==> src/rtl/row_pixel_streamer_pkg.sv <==
// Shared types and helpers for the row pixel streamer: FSM state encoding,
// pixel type and frame-buffer address width.
package row_pixel_streamer_pkg;

    typedef enum logic [2:0] {
        IDLE,
        FETCH,
        LOAD,
        SHIFT,
        LATCH
    } state_e;

    localparam int PIX_BITS_DEFAULT = 24;
    typedef logic [PIX_BITS_DEFAULT-1:0] pixel_t;

    // Address is {bank, arm, row, col}.
    function automatic int addr_width(input int h, input int w);
        return 2 + $clog2(h) + $clog2(w);
    endfunction

endpackage

==> src/rtl/row_pixel_streamer_if.sv <==
// Frame-buffer read port: the streamer drives address and strobe, the
// buffer returns pixel data one cycle after the strobe.
interface row_pixel_streamer_if
    import row_pixel_streamer_pkg::*;
#(
    parameter int AW       = addr_width(1024, 32),
    parameter int PIX_BITS = PIX_BITS_DEFAULT
);
    logic [AW-1:0]       mem_addr;
    logic                mem_rd;
    logic [PIX_BITS-1:0] mem_rdata;

    modport master (output mem_addr, output mem_rd, input mem_rdata);
    modport slave  (input mem_addr, input mem_rd, output mem_rdata);
endinterface

==> src/rtl/row_pixel_streamer_led_shift_out.sv <==
// MSB-first pixel serializer for the LED driver chain. Each bit is presented
// with sclk low for CLK_DIV cycles, then high for CLK_DIV cycles.
module led_shift_out #(
    parameter int PIX_BITS = 24,
    parameter int CLK_DIV  = 1
) (
    input  logic                clk,
    input  logic                reset,
    input  logic                load,
    input  logic [PIX_BITS-1:0] data,
    output logic                done,
    output logic                sclk,
    output logic                sdata
);
    localparam int BW = $clog2(PIX_BITS);
    localparam int DW = (CLK_DIV > 1) ? $clog2(CLK_DIV) : 1;
    localparam logic [BW-1:0] LAST_BIT = BW'(PIX_BITS - 1);
    localparam logic [DW-1:0] LAST_DIV = DW'(CLK_DIV - 1);

    // Remaining bits after the one currently on sdata.
    logic [PIX_BITS-2:0] sreg;
    logic [BW-1:0]       bit_cnt;
    logic [DW-1:0]       div_cnt;
    logic                active;
    logic                phase_end;

    assign phase_end = active && (div_cnt == LAST_DIV);
    assign done      = phase_end && sclk && (bit_cnt == LAST_BIT);

    // NOTE: sequential state uses non-blocking assignments so every register
    // samples pre-edge values; blocking here would create order-dependent races.
    always_ff @(posedge clk or posedge reset) begin
        if (reset) begin
            sreg    <= '0;
            bit_cnt <= '0;
            div_cnt <= '0;
            active  <= 1'b0;
            sclk    <= 1'b0;
            sdata   <= 1'b0;
        end else if (load) begin
            sreg    <= data[PIX_BITS-2:0];
            sdata   <= data[PIX_BITS-1];
            sclk    <= 1'b0;
            active  <= 1'b1;
            div_cnt <= '0;
            bit_cnt <= '0;
        end else if (active) begin
            if (!phase_end) begin
                div_cnt <= div_cnt + 1'b1;
            end else begin
                div_cnt <= '0;
                if (!sclk) begin
                    sclk <= 1'b1;
                end else begin
                    // Falling edge: advance to the next bit or go quiet.
                    sclk <= 1'b0;
                    if (bit_cnt == LAST_BIT) begin
                        active <= 1'b0;
                        sdata  <= 1'b0;
                    end else begin
                        sdata   <= sreg[PIX_BITS-2];
                        sreg    <= {sreg[PIX_BITS-3:0], 1'b0};
                        bit_cnt <= bit_cnt + 1'b1;
                    end
                end
            end
        end
    end

endmodule

==> src/rtl/row_pixel_streamer.sv <==
// Fetches both arms' pixels for each new row pair from the frame buffer and
// streams them into the blade LED driver chain, then latches.
module row_pixel_streamer
    import row_pixel_streamer_pkg::*;
#(
    parameter int IMG_HEIGHT = 1024,
    parameter int IMG_WIDTH  = 32,
    parameter int PIX_BITS   = 24,
    parameter int CLK_DIV    = 1,
    localparam int RW        = $clog2(IMG_HEIGHT)
) (
    input  logic                  clk,
    input  logic                  reset,
    input  logic [RW-1:0]         row,
    input  logic [RW-1:0]         rowEven,
    input  logic                  valid,
    input  logic                  index,
    input  logic                  rowChange,
    row_pixel_streamer_if.master  mem,
    output logic                  led_sclk,
    output logic                  led_sdata,
    output logic                  led_latch,
    output logic                  busy,
    output logic                  overrun
);
    localparam int CW = $clog2(IMG_WIDTH);
    localparam int DW = (CLK_DIV > 1) ? $clog2(CLK_DIV) : 1;
    localparam logic [CW-1:0] LAST_COL = CW'(IMG_WIDTH - 1);
    localparam logic [DW-1:0] LAST_LAT = DW'(CLK_DIV - 1);

    state_e        state, next_state;
    logic          req_bank, pend_bank, pend_valid;
    logic [RW-1:0] req_row, req_row_even, pend_row, pend_row_even;
    logic          arm;
    logic [CW-1:0] col;
    logic [DW-1:0] lat_cnt;
    logic          accept, start_new, start_pend, store_pend;
    logic          shift_done, latch_last, col_last;

    assign accept     = rowChange && valid;
    assign latch_last = (state == LATCH) && (lat_cnt == LAST_LAT);
    assign col_last   = (col == LAST_COL);
    assign store_pend = accept && (state != IDLE) && !start_new;

    always_ff @(posedge clk or posedge reset) begin
        if (reset) state <= IDLE;
        else       state <= next_state;
    end

    // NOTE: every combinational output gets a default first, so no path
    // through the case leaves a signal unassigned and infers a latch.
    always_comb begin
        next_state = state;
        start_new  = 1'b0;
        start_pend = 1'b0;
        case (state)
            IDLE: if (accept) begin
                next_state = FETCH;
                start_new  = 1'b1;
            end
            FETCH: next_state = LOAD;
            LOAD:  next_state = SHIFT;
            SHIFT: if (shift_done) next_state = (col_last && arm) ? LATCH : FETCH;
            LATCH: if (latch_last) begin
                // A fresh accept in the final latch cycle wins over a stored one.
                if (accept) begin
                    next_state = FETCH;
                    start_new  = 1'b1;
                end else if (pend_valid && valid) begin
                    next_state = FETCH;
                    start_pend = 1'b1;
                end else begin
                    next_state = IDLE;
                end
            end
            default: next_state = IDLE;
        endcase
    end

    always_ff @(posedge clk or posedge reset) begin
        if (reset) begin
            req_bank      <= 1'b0;
            req_row       <= '0;
            req_row_even  <= '0;
            pend_valid    <= 1'b0;
            pend_bank     <= 1'b0;
            pend_row      <= '0;
            pend_row_even <= '0;
            arm           <= 1'b0;
            col           <= '0;
            lat_cnt       <= '0;
            overrun       <= 1'b0;
        end else begin
            overrun <= accept && pend_valid;
            lat_cnt <= (state == LATCH) ? lat_cnt + 1'b1 : '0;

            if (start_new) begin
                req_bank     <= index;
                req_row      <= row;
                req_row_even <= rowEven;
            end else if (start_pend) begin
                req_bank     <= pend_bank;
                req_row      <= pend_row;
                req_row_even <= pend_row_even;
            end

            if (store_pend) begin
                pend_valid    <= 1'b1;
                pend_bank     <= index;
                pend_row      <= row;
                pend_row_even <= rowEven;
            end else if (start_new || start_pend || !valid) begin
                pend_valid <= 1'b0;
            end

            if (start_new || start_pend) begin
                arm <= 1'b0;
                col <= '0;
            end else if (state == SHIFT && shift_done) begin
                col <= col_last ? '0 : col + 1'b1;
                if (col_last) arm <= ~arm;
            end
        end
    end

    assign mem.mem_addr = {req_bank, arm, (arm ? req_row_even : req_row), col};
    assign mem.mem_rd   = (state == FETCH);
    assign led_latch    = (state == LATCH);
    assign busy         = (state != IDLE);

    led_shift_out #(
        .PIX_BITS (PIX_BITS),
        .CLK_DIV  (CLK_DIV)
    ) u_shift (
        .clk   (clk),
        .reset (reset),
        .load  (state == LOAD),
        .data  (mem.mem_rdata),
        .done  (shift_done),
        .sclk  (led_sclk),
        .sdata (led_sdata)
    );

endmodule
==> src/flat_wrapper.sv <==
// flat-port wrapper written by rule: the top's interface ports become plain ports
module row_pixel_streamer_flat import row_pixel_streamer_pkg::*;
#(
    parameter int IMG_HEIGHT = 1024,
    parameter int IMG_WIDTH  = 32,
    parameter int PIX_BITS   = 24,
    parameter int CLK_DIV    = 1,
    localparam int RW        = $clog2(IMG_HEIGHT)
)
  (clk, reset, row, rowEven, valid, index, rowChange, led_sclk, led_sdata, led_latch, busy, overrun, mem_mem_addr, mem_mem_rd, mem_mem_rdata);
  row_pixel_streamer_if #(.PIX_BITS(PIX_BITS)) mem_i ();
  input  logic clk;
  input  logic reset;
  input  logic [RW-1:0] row;
  input  logic [RW-1:0] rowEven;
  input  logic valid;
  input  logic index;
  input  logic rowChange;
  output logic led_sclk;
  output logic led_sdata;
  output logic led_latch;
  output logic busy;
  output logic overrun;
  output wire logic [$bits(mem_i.mem_addr)-1:0] mem_mem_addr;
  output wire logic [$bits(mem_i.mem_rd)-1:0] mem_mem_rd;
  input wire logic [$bits(mem_i.mem_rdata)-1:0] mem_mem_rdata;
  assign mem_mem_addr = mem_i.mem_addr;
  assign mem_mem_rd = mem_i.mem_rd;
  assign mem_i.mem_rdata = mem_mem_rdata;
  row_pixel_streamer #(.IMG_HEIGHT(IMG_HEIGHT), .IMG_WIDTH(IMG_WIDTH), .PIX_BITS(PIX_BITS), .CLK_DIV(CLK_DIV)) u_core (.clk(clk), .reset(reset), .row(row), .rowEven(rowEven), .valid(valid), .index(index), .rowChange(rowChange), .mem(mem_i), .led_sclk(led_sclk), .led_sdata(led_sdata), .led_latch(led_latch), .busy(busy), .overrun(overrun));
endmodule
==> config.mk <==
export PLATFORM = ihp-sg13g2
export DESIGN_NAME = row_pixel_streamer_flat
export DESIGN_NICKNAME = d
export VERILOG_FILES = /design/src/rtl/row_pixel_streamer_pkg.sv /design/src/rtl/row_pixel_streamer_if.sv /design/src/rtl/row_pixel_streamer_led_shift_out.sv /design/src/rtl/row_pixel_streamer.sv /design/src/flat_wrapper.sv
export SDC_FILE = /design/constraint.sdc
export NUM_CORES = 1
export LEC_CHECK = 0
export ABC_AREA = 1
export ABC_CLOCK_PERIOD_IN_PS = 5600
export BUFFER_PORTS_ARGS = -buffer_cell sg13g2_buf_2
export CELL_PAD_IN_SITES_DETAIL_PLACEMENT = 1
export CELL_PAD_IN_SITES_GLOBAL_PLACEMENT = 2
export CORE_MARGIN = 20
export CORE_UTILIZATION = 40
export CTS_CLUSTER_SIZE = 8
export DETAILED_ROUTE_END_ITERATION = 10
export GPL_TIMING_DRIVEN = 0
export PLACE_DENSITY_LB_ADDON = 0.1
export SYNTH_ARGS = -nofsm -noshare
export SYNTH_HDL_FRONTEND = slang
export SYNTH_SLANG_ARGS = --single-unit
==> constraint.sdc <==
create_clock -name clk -period 5.6 [get_ports clk]
set_input_delay 1.12 -clock clk [delete_from_list [all_inputs] [get_ports clk]]
set_output_delay 1.12 -clock clk [all_outputs]
set_load 0.005 [all_outputs]
==> Word-level counts from Yosys, hierarchy flattened <==
Index checks and enable logic that the tools add are counted.
{ "op_classes": {"addsub": 4, "eq_ne": 10, "n_reduce_logical": 29, "bitwise": 3, "muxes": 57} }
{ "op_table": {"columns": ["operator", "count"], "rows": [
  ["$mux 23", 5],
  ["$mux 10", 5],
  ["$mux 5", 8],
  ["$mux 1", 32],
  ["$mux 3", 5],
  ["$pmux 3 s5", 1],
  ["$reduce_bool 2->1", 7],
  ["$logic_and 1x1->1", 11],
  ["$add 5x1->5 const B", 2],
  ["$eq 5x5->1 const B", 2],
  ["$eq 3x2->1 const B", 2],
  ["$ne 2x1->1 const B", 3],
  ["$reduce_and 3->1", 2],
  ["$reduce_and 2->1", 2],
  ["$reduce_and 4->1", 1],
  ["$eq 3x1->1 const B", 1],
  ["$eq 3x3->1 const B", 1],
  ["$logic_not 3->1", 1],
  ["$not 1->1", 3],
  ["$reduce_bool 3->1", 1],
  ["$add 1x1->1 const B", 2],
  ["$logic_not 1->1", 2],
  ["$logic_or 1x1->1", 2],
  ["$ne 2x2->1 const B", 1],
  ["$pmux 1 s2", 1]
]} }
{ "totals": {"word_cells": 121, "regBits": 86, "output_inout_bits": 23} }

==> Logic depth before layout (Yosys ltp) <==
Gate-level depths: netlist of run 1.
{ "depth": {"word_depth": 9, "mapped_depth": 9} }

==> Hierarchy <==
From an unflattened synthesis of run 1, not the netlist that was laid out.
{ "hier_totals": {"cells_unflattened": 446, "area_unflattened_um2": 7556.9} }
{ "by_module_without_submodules": {"columns": ["mod", "instances", "cells_each", "area_each_um2"], "rows": [
  ["row_pixel_streamer", 1, 250, 4548.7],
  ["led_shift_out", 1, 196, 3008.3]
]} }

==> Worst setup path before layout of run 1 <==
Ideal clock, no wire load.
{ "synth_path": {"path_kind": "input -> register", "start": "input port rowChange", "end": "register u_core.pend_row[9]", "cell_stages": 5, "setup_time_ns": 0.118, "arrival_time_ns": 1.683, "setup_slack_ns": 3.799, "path_buffers": 1, "path_cell_list": "nand2_1 > inv_1 > nand2_1 > buf_2 > mux2_1"} }
{ "synth_via": {"elab_chain_len": 6, "elab_cells_between_ends": 7, "cone_classes": "mux (3); reduce/logical (4)"} }
{ "synth_rtl": {"columns": ["item", "line", "source"], "rows": [
  ["start, declared", "flat_wrapper.sv:18", "input logic rowChange;"],
  ["$logic_and 1x1->1 *", "row_pixel_streamer.sv:40", "assign accept = rowChange && valid;"],
  ["$mux 1", "row_pixel_streamer.sv:57, row_pixel_streamer.sv:66", null],
  ["$mux 1", "row_pixel_streamer.sv:64", "LATCH: if (latch_last) begin"],
  ["$pmux 1 s2", "row_pixel_streamer.sv:56", "case (state)"],
  ["$logic_not 1->1", "row_pixel_streamer.sv:43", "assign store_pend = accept && (state != IDLE) && !start_new;"],
  ["$logic_and 1x1->1 *", "row_pixel_streamer.sv:43", null],
  ["end signal, assigned", "row_pixel_streamer.sv:110", "pend_row <= row;"],
  ["end, declared", "row_pixel_streamer.sv:33", "logic [RW-1:0] req_row, req_row_even, pend_row, pend_row_even;"]
]} }
Every way passes the cells marked *; elsewhere a longest branch is shown, timed or not.
A chain may end at the register's enable or synchronous reset.

==> Worst setup path after layout of run 1 <==
{ "layout_path": {"start": "register u_core.arm", "end": "output port mem_mem_addr[13]"} }
{ "layout_via": {"elab_chain_len": 1} }
{ "layout_rtl": {"columns": ["item", "line", "source"], "rows": [
  ["start, declared", "row_pixel_streamer.sv:34", "logic arm;"],
  ["start signal, assigned", "row_pixel_streamer.sv:121", "if (col_last) arm <= ~arm;"],
  ["$mux 10", "row_pixel_streamer.sv:126", "assign mem.mem_addr = {req_bank, arm, (arm ? req_row_even : req_row), col};"],
  ["end, declared", "flat_wrapper.sv:24", "output wire logic [$bits(mem_i.mem_addr)-1:0] mem_mem_addr;"]
]} }
Every way passes these cells.

==> summary.txt, run 1 <==
Crit path DAT -> 1.25 ns
Vias -> 3253
Rows -> 35
Antenna violations before repair -> 0
Mapped Nets -> 477
Pre-CTS WS -> 3.316 ns
Critical path peak fanout -> 8
Wire per inst -> 27.38 um
Largest net degree at the start of global routing -> 17
CP Class -> reg -> out
Multiplexer area fraction after synthesis -> 7.710%
Peak supply drop -> 0.005705 V
Worst Hold Class -> reg -> reg
Vias per std cell -> 5.788
Post-DP HPWL -> 12.03 mm
Total CTS buffers -> 17
Share of synthesized cell area in and, or, nand and nor gates -> 25.57%
Max-cap violations -> 0
Fill count -> 1234
Routability cong. -> 0.4960
Synthesis-stage register bit count -> 86
Reg area -> 4213 um2
Worst slew margin relative to its limit -> 84.53%
Horiz. Die Dim -> 175.1 um
Postcts setup bufs -> 0
Final worst path period share -> 42.25%
Clk pin slew, worst setup/hold paths -> 0.04 ns
1st-pass router iterations -> 4
CP max-delay cell -> dfrbpq_1
Largest family of logic cells by synthesized area -> simple AND/OR/NAND/NOR gates
P per Cell Area -> 242.7 nW/um2
Slew Viols, Final -> 0
Final Hold Vio Count -> 0
Leak -> 571.8 nW
Starting Density -> 40.88%
Core ar. -> 17840 um2
Synth cell types -> 25
Worst Tran Pin Value -> 0.3880 ns
Hold slack final -> 0.2767 ns
WP data required -> 4.48 ns
Multi-input gate area -> 2745 um2
Hold-fix buffers, CTS -> 0
Status -> finished with violations
First-pass GRT wire length -> 24.31 mm
Well Taps -> 0
Top achievable clock speed -> 0.4226 GHz
Final worst slack -> 3.234 ns
CTS tree -> done
Final min period -> 2.366 ns
ANT cells -> 0
Grt total ovfl -> 0
CP Capture Type -> output port
Area Growth Syn to Fin -> 18.53%
Placed inst area -> 8201 um2
Cells after Synth -> 428
Compound-cell area share of the yosys netlist -> 3.952%
Share of cells above drive strength 1 -> 18.51%
# DRC -> 0
Syn avg cell area -> 17.05 um2
Full die area -> 30640 um2
Final Skew -> 0.004527 ns
Setup TNS -> 0 ns
Sequential-to-total area share from yosys stat -> 57.75%
Final Net Count -> 603
Xor/xnor cell area share of the yosys netlist -> 0.3979%
Synth warn -> 1
Final setup violating endpoints -> 0
Most used cell, CP -> buf_1
Post-cts gate resize count -> 0
Clock Latency Late Sink -> 0.33 ns
Total GRT Usage -> 7.020%
R2r setup slk -> 4.10 ns
Post-synthesis cell area -> 7296 um2
Startpoint types -> flip-flop
H-Tree Level Count -> 4
Die height -> 175.1 um
Design area -> 8647 um2
CTS Buffer Depth -> 2
Post-route antenna net violation count -> 0
Clock Root Buffer -> buf_4
Unrepaired setup endpoints after global routing -> no
IO Pins -> 72
Vias in the first global route -> 3651
IO buf count -> 71
Routed WL -> 15.39 mm
CP peak stage delay -> 0.24 ns
Max-fanout violation count -> 1
Critical-path cell list -> buf_1, buf_1, mux2_1, buf_2
Violated checks -> max-fanout violations
First DRT Iteration DRCs -> 119
Clock sinks -> 86
through the flow:
step / util [%] / instances / power (mW)
after floorplan: - / 428 / 1.542
after global placement: 44.49 / 499 / 1.700
after detailed placement: 45.96 / 535 / 1.733
after CTS: 48.46 / 562 / 2.125
after global routing: 48.46 / 562 / 2.220
final: 48.46 / 562 / 2.098
per-layer routing:
metal | track usage (%) | up-vias | routed length [um]
Metal5 | 0 | - | 0
Metal4 | 0 | 0 | 45
Metal3 | 11.05 | 10 | 6806
Metal2 | 17.83 | 1506 | 8534
Metal1 | - | 1737 | -
area by class of cell:
cell class                      count  area share [%]
Clock buffer                       17           4.532
Clock inverter                     10          0.6295
Sequential cell                    86           48.72
Multi-Input combinational cell    295           31.75
Timing Repair Buffer              107           10.47
Buffer                             20           2.182
Inverter                           27           1.721
sequential cells by signal, summed over array words and instances (netlist names):
name and count:
u_core.arm 1, u_core.col 5, u_core.lat_cnt 1, u_core.overrun 1, u_core.pend_bank 1, u_core.pend_row 10
u_core.pend_row_even 10, u_core.pend_valid 1, u_core.req_bank 1, u_core.req_row 10, u_core.req_row_even 10, u_core.state 3
u_core.u_shift.active 1, u_core.u_shift.bit_cnt 5, u_core.u_shift.div_cnt 1, u_core.u_shift.sclk 1, u_core.u_shift.sdata 1, u_core.u_shift.sreg 23
Yosys cell counts:
master,instances,area (um2)
nand2_2,2,21.77
buf_2,6,54.43
a22oi_1,4,43.39
inv_2,1,7.258
nand2b_1,1,9.072
nand3b_1,1,12.70
o21ai_1,15,136.1
xnor2_1,1,14.52
inv_1,26,141.5
buf_1,12,87.09
a21oi_1,12,108.9
nor2b_1,5,45.36
buf_8,2,47.17
xor2_1,1,14.52
nor2_2,4,43.55
nor3_1,3,27.22
mux2_1,31,562.5
nand2_1,125,907.2
nand3_1,69,626.0
and3_1,1,12.70
dfrbpq_1,86,4213
nor3_2,1,16.33
nand4_1,1,10.89
and2_1,1,9.072
nor2_1,17,123.4
logic make-up (layout without fill, tap and decap cells):
group           Yosys count  in the layout
mux                      31             31
xor+xnor                  2              2
buf+inv                  47            181
compound gates           31             31
simple gates            231            231
flops                    86             86
cell usage in the layout (no fill, tap or decap):
cell type,synthesis,layout
dfrbpq_1,86,86
nand2b_1,1,1
nor3_2,1,1
buf_1,12,48
nand2_1,125,125
xor2_1,1,1
buf_4,0,1
nor2b_1,5,5
a21oi_1,12,12
mux2_1,31,31
inv_1,26,36
nand4_1,1,1
xnor2_1,1,1
o21ai_1,15,15
nor2_2,4,4
nor3_1,3,3
buf_2,6,77
buf_8,2,18
nand3_1,69,69
a22oi_1,4,4
nand3b_1,1,1
inv_2,1,1
nor2_1,17,17
nand2_2,2,2
and3_1,1,1
and2_1,1,1
path summary, 6_finish.rpt:
path,from,endpoint,depth (start not counted)
setup reg to reg,u_core.u_shift.bit_cnt[0],u_core.u_shift.sreg[5],11
hold / removal,u_core.pend_valid,u_core.overrun,1
hold reg to reg,u_core.pend_valid,u_core.overrun,1
max in group asynchronous,reset,u_core.pend_row[7],5
min in group asynchronous,reset,u_core.u_shift.sreg[9],4
setup / recovery,u_core.arm,mem_mem_addr[13],4
report_power, final:
group	switching [mW]	total, mW	internal, mW
clock network	0.166	0.387	0.221
registers	0.0806	1.24	1.16
logic	0.252	0.474	0.222
total	0.498	2.10	1.60
critical path: cells and delay by family, from the launching register on:
family / cells / cell delay (ns)
mux: 1 / 0.22
buf+inv: 3 / 0.45
flops: 1 / 0.24
Note: power is estimated with default switching activity, not from simulation.
==> run 2, diff against run 1 <==
ABC_CLOCK_PERIOD_IN_PS = 2500   (was 5600)
CORE_UTILIZATION = 37   (was 40)
clock period = 2.5 ns   (was 5.6 ns; I/O delays follow)
==> summary.txt, run 2 (synthesis gave the netlist of run 1 again) <==
Full die area -> 32550 um2 (+6.2%)
Layout Utilization -> 47.21% (-1.2 points)
Routability cong. -> 0.5122 (+3.3%)
Grt total ovfl -> 0 (unchanged)
Vias in the first global route -> 3742 (+2.5%)
Core ar. -> 19070 um2 (+6.9%)
Final Hold Vio Count -> 0 (unchanged)
Rows -> 36 (+2.9%)
Worst Tran Pin Value -> 0.4377 ns (+0.04974 ns)
H-Tree Level Count -> 4 (unchanged)
Most common cell after layout, fill and taps aside -> nand2_1
First DRT Iteration DRCs -> 95 (-20%)
First-pass GRT wire length -> 25.34 mm (+4.3%)
CP Class -> reg -> out
Final min period -> 1.777 ns
Clock Root Buffer -> buf_8
CP Capture Type -> output port
Starting Density -> 38.25% (-2.6 points)
1st-pass router iterations -> 4 (unchanged)
Clock sinks -> 86 (unchanged)
Fill count -> 1291 (+4.6%)
Wire per inst -> 28.20 um (+3.0%)
Vias per std cell -> 5.820 (+0.55%)
Post-DP HPWL -> 12.56 mm (+4.4%)
Critical path peak fanout -> 8 (unchanged)
Final setup violating endpoints -> 0 (unchanged)
Max-cap violations -> 0 (unchanged)
Slew Viols, Final -> 0 (unchanged)
Clk pin slew, worst setup/hold paths -> 0.03 ns (about the same)
Critical-path cell list -> buf_1, buf_1, mux2_1, buf_2
Max reg flops -> 23 (unchanged)
Hold slack final -> 0.2720 ns (-0.004763 ns)
Share of cells above drive strength 1 -> 18.51% (unchanged)
CTS Buffer Depth -> 2 (unchanged)
Worst Hold Class -> reg -> reg
Family with the most delay on the worst path -> buffers and inverters
Final Skew -> 0.005262 ns (+0.0007344 ns)
ANT cells -> 0 (unchanged)
Total GRT Usage -> 6.832% (-0.19 points)
Post-cts gate resize count -> 0 (unchanged)
WHS Path Cells -> 1 (unchanged)
Vias -> 3271 (+0.55%)
Post-route antenna net violation count -> 0 (unchanged)
Worst r2r path cells -> 11 (unchanged)
Unrepaired setup endpoints after global routing -> no
Startpoint types -> flip-flop
Crit path depth -> 4 (unchanged)
Final Net Count -> 603 (unchanged)
CP max-delay cell -> buf_1
Overall power -> 5.257 mW (+150%)
CTS tree -> done
Horiz. Die Dim -> 180.4 um (+3.1%)
Final worst slack -> 0.7231 ns (-2.511 ns)
Hold-fix buffers, CTS -> 0 (unchanged)
CP peak stage delay -> 0.27 ns (+0.03 ns)
Largest net degree at the start of global routing -> 17 (unchanged)
IO buf count -> 71 (unchanged)
Well Taps -> 0 (unchanged)
Clock Latency Late Sink -> 0.30 ns (-0.03 ns)
Top achievable clock speed -> 0.5628 GHz
Leak -> 637.8 nW (+12%)
IO Pins -> 72 (unchanged)
Area Growth Syn to Fin -> 23.43%
Postcts setup bufs -> 0 (unchanged)
Status -> finished with violations
Final worst path period share -> 71.07%
Antenna violations before repair -> 0 (unchanged)
Critical path buffers and inverters -> 3 (unchanged)
Die height -> 180.4 um (+3.1%)
Crit path DAT -> 1.28 ns (+0.03 ns)
Setup TNS -> 0 ns (unchanged)
Total CTS buffers -> 17 (unchanged)
P per Cell Area -> 583.8 nW/um2 (+140%)
Most used cell, CP -> buf_1
Max-fanout violation count -> 1 (unchanged)
Violated checks -> max-fanout violations
Pre-CTS WS -> 0.8031 ns (-2.512 ns)
# DRC -> 0 (unchanged)
Largest Register -> u_core.u_shift.sreg
Worst slew margin relative to its limit -> 82.54% (-2.0 points)
Peak supply drop -> 0.01003 V (+76%)
WP data required -> 2.00 ns (-2.48 ns)
Routed WL -> 15.85 mm (+3.0%)
Most frequent cells in the layout -> nand2_1, dfrbpq_1, buf_2
[run 2: per-stage QoR]
step | std cells | cell area, um2
2_1_floorplan | 428 | 7296
3_3_place_gp | 499 | 7940
3_5_place_dp | 535 | 8201
4_1_cts | 562 | 9005
5_1_grt | 562 | 9005
6_report | 562 | 9005
[run 2: report_power, final]
group,switching (mW),internal [mW]
clock,0.446,0.969
sequential,0.180,2.60
combinational,0.568,0.497
[run 2: layout make-up]
cell class	instances	area [um2]	share of cell area, %
Inverter	27	148.8	1.652
Sequential cell	86	4213	46.79
Multi-Input combinational cell	295	2745	30.49
Timing Repair Buffer	107	905.4	10.05
Clock buffer	17	749.3	8.322
Buffer	20	188.7	2.096
Clock inverter	10	54.43	0.6045
[run 2: worst paths after layout]
| check | from | endpoint | slack [ns] |
|---|---|---|---|
| setup / recovery | u_core.arm | mem_mem_addr[7] | 0.72 |
| hold / removal | u_core.pend_valid | u_core.overrun | 0.27 |
| setup reg to reg | u_core.u_shift.bit_cnt[0] | u_core.u_shift.sreg[1] | 1.01 |
| hold reg to reg | u_core.pend_valid | u_core.overrun | 0.27 |
| max in group asynchronous | reset | u_core.u_shift.bit_cnt[0] | 1.22 |
| min in group asynchronous | reset | u_core.u_shift.sreg[8] | 0.59 |
[run 2: per-layer routing]
metal,share of wire (%),wire [um],global-route usage (%),up-vias
Metal5,0.088,14,0,-
Metal4,0.42,66,0,2
Metal3,46,7342,11.13,20
Metal2,53,8424,16.84,1502
Metal1,-,-,-,1747
==> run 3, diff against run 2 <==
ABC_CLOCK_PERIOD_IN_PS = 1600   (was 2500)
CORE_UTILIZATION = 34   (was 37)
clock period = 1.6 ns   (was 2.5 ns; I/O delays follow)
==> summary.txt, run 3 (synthesis gave the netlist of run 1 again) <==
Design area -> 9032 um2 (+0.30%)
Wire per inst -> 28.32 um (+0.42%)
First DRT Iteration DRCs -> 89 (-6.3%)
Unrepaired setup endpoints after global routing -> no
Vias in the first global route -> 3729 (-0.35%)
Critical path buffers and inverters -> 3 (unchanged)
Starting Density -> 34.81% (-3.4 points)
CP Class -> reg -> out
WP data required -> 1.28 ns (-0.72 ns)
Full die area -> 34780 um2 (+6.8%)
Critical path peak fanout -> 8 (unchanged)
IO buf count -> 71 (unchanged)
Worst slew margin relative to its limit -> 81.45% (-1.1 points)
Layout Utilization -> 43.09% (-4.1 points)
Placed inst area -> 8203 um2 (about the same)
Share of cells above drive strength 1 -> 19.68% (+1.2 points)
Most common cell after layout, fill and taps aside -> nand2_1
CP Capture Type -> output port
CP startpoint -> u_core.arm
Final Hold Vio Count -> 0 (unchanged)
Top achievable clock speed -> 0.6895 GHz
CTS tree -> done
Antenna violations before repair -> 0 (unchanged)
Final worst path period share -> 90.65%
Grt total ovfl -> 0 (unchanged)
IO Pins -> 72 (unchanged)
First-pass GRT wire length -> 25.32 mm (-0.11%)
Post-route antenna net violation count -> 0 (unchanged)
Final Skew -> 0.001803 ns (-0.003459 ns)
Largest net degree at the start of global routing -> 17 (unchanged)
ANT cells -> 0 (unchanged)
Most used cell, CP -> buf_2
1st-pass router iterations -> 4 (unchanged)
Well Taps -> 0 (unchanged)
Clock Root Buffer -> buf_8
Violated checks -> max-fanout violations
Vias -> 3223 (-1.5%)
CTS Buffer Depth -> 2 (unchanged)
Critical-path cell list -> buf_1, buf_2, mux2_1, buf_2
Area Growth Syn to Fin -> 23.80%
Clk pin slew, worst setup/hold paths -> 0.03 ns (about the same)
Max reg flops -> 23 (unchanged)
CP peak stage delay -> 0.23 ns (-0.04 ns)
Startpoint types -> flip-flop
Post-DP HPWL -> 12.72 mm (+1.3%)
Final Net Count -> 605 (+0.33%)
Rows -> 38 (+5.6%)
Vias per std cell -> 5.715 (-1.8%)
Final min period -> 1.450 ns
P per Cell Area -> 910.6 nW/um2 (+56%)
Clock Latency Late Sink -> 0.29 ns (about the same)
CP max-delay cell -> dfrbpq_1
Die height -> 186.5 um (+3.4%)
Total GRT Usage -> 6.513% (-0.32 points)
Worst Hold Class -> in -> reg
Family with the most delay on the worst path -> buffers and inverters
Hold path startpoint -> mem_mem_rdata[0]
H-Tree Level Count -> 4 (unchanged)
Core ar. -> 20960 um2 (+9.9%)
Horiz. Die Dim -> 186.5 um (+3.4%)
Max-cap violations -> 0 (unchanged)
Leak -> 754.4 nW (+18%)
Slew Viols, Final -> 0 (unchanged)
Total CTS buffers -> 17 (unchanged)
Final setup violating endpoints -> 0 (unchanged)
# DRC -> 0 (unchanged)
Routed WL -> 15.97 mm (+0.78%)
Clock sinks -> 86 (unchanged)
Worst R2R Start -> u_core.state[0]
Routability cong. -> 0.5102 (-0.39%)
Largest Register -> u_core.u_shift.sreg
Status -> finished with violations
Most frequent cells in the layout -> nand2_1, dfrbpq_1, buf_2
Crit path DAT -> 1.13 ns (-0.15 ns)
Peak supply drop -> 0.008183 V (-18%)
Max-fanout violation count -> 1 (unchanged)
Worst Tran Pin Value -> 0.4650 ns (+0.02730 ns)
run 3: what timing repair did:
| action | 4_1_cts | 5_1_grt |
|---|---|---|
| setup endpoints to repair | 1 | 30 |
| pin swaps | 0 | 0 |
| hold buffers | 0 | 0 |
| endpoints found under the hold margin | 0 | 0 |
| setup buffers | 0 | 2 |
| resized for setup | 1 | 5 |
run 3: per-stage QoR:
stage	std cells	hold WS, ns	setup WS (ns)	power (mW)	TNS (ns)
6_report	564	0.1985	0.1496	8.224	0
2_1_floorplan	428	0.2498	0.3224	5.388	0
3_5_place_dp	535	0.2668	0.03789	6.084	0
5_1_grt	564	0.1986	0.01563	8.690	0
4_1_cts	562	0.1876	0.02354	8.324	0
3_3_place_gp	499	0.2603	-0.1473	5.962	-10.45
run 3: power by group:
group / internal, mW / switching, mW
clock: 1.51 / 0.690
combinational: 0.794 / 0.897
sequential: 4.06 / 0.274
total: 6.36 / 1.86
run 3: final cells by class:
type                    count  area (um2)
fillers                  1452       11930
flip-flops and latches     86        4213
multi-input cells         295        2745
repair buffers            109       929.0
clock buffers              17       749.3
plain buffers              20       188.7
inverters                  27       152.4
clock inverters            10       54.43
run 3: routing by layer:
layer   GRT usage (%)  vias up  routed length [um]
Metal1              -     1748                   -
Metal2          15.99     1463                8717
Metal3          10.64       12                7182
Metal4              0        0                  73
Metal5              0        -                   0
run 3: path summary, 6_finish.rpt:
path                                              to  slack, ns  cells after the start
max in group asynchronous  u_core.u_shift.bit_cnt[4]       0.59                      5
hold reg to reg                       u_core.overrun       0.27                      1
setup / recovery                     mem_mem_addr[6]       0.15                      4
hold / removal                u_core.u_shift.sreg[0]       0.20                      3
min in group asynchronous     u_core.u_shift.sreg[7]       0.39                      3
setup reg to reg                   u_core.req_row[1]       0.21                      9
run 3: tightest hold or removal path, delay by kind of cell:
kind                   cells  cell delay [ns]
AOI/OAI and AO/OA          1             0.04
buffers and inverters      1             0.06
and+or+nand+nor            1             0.04
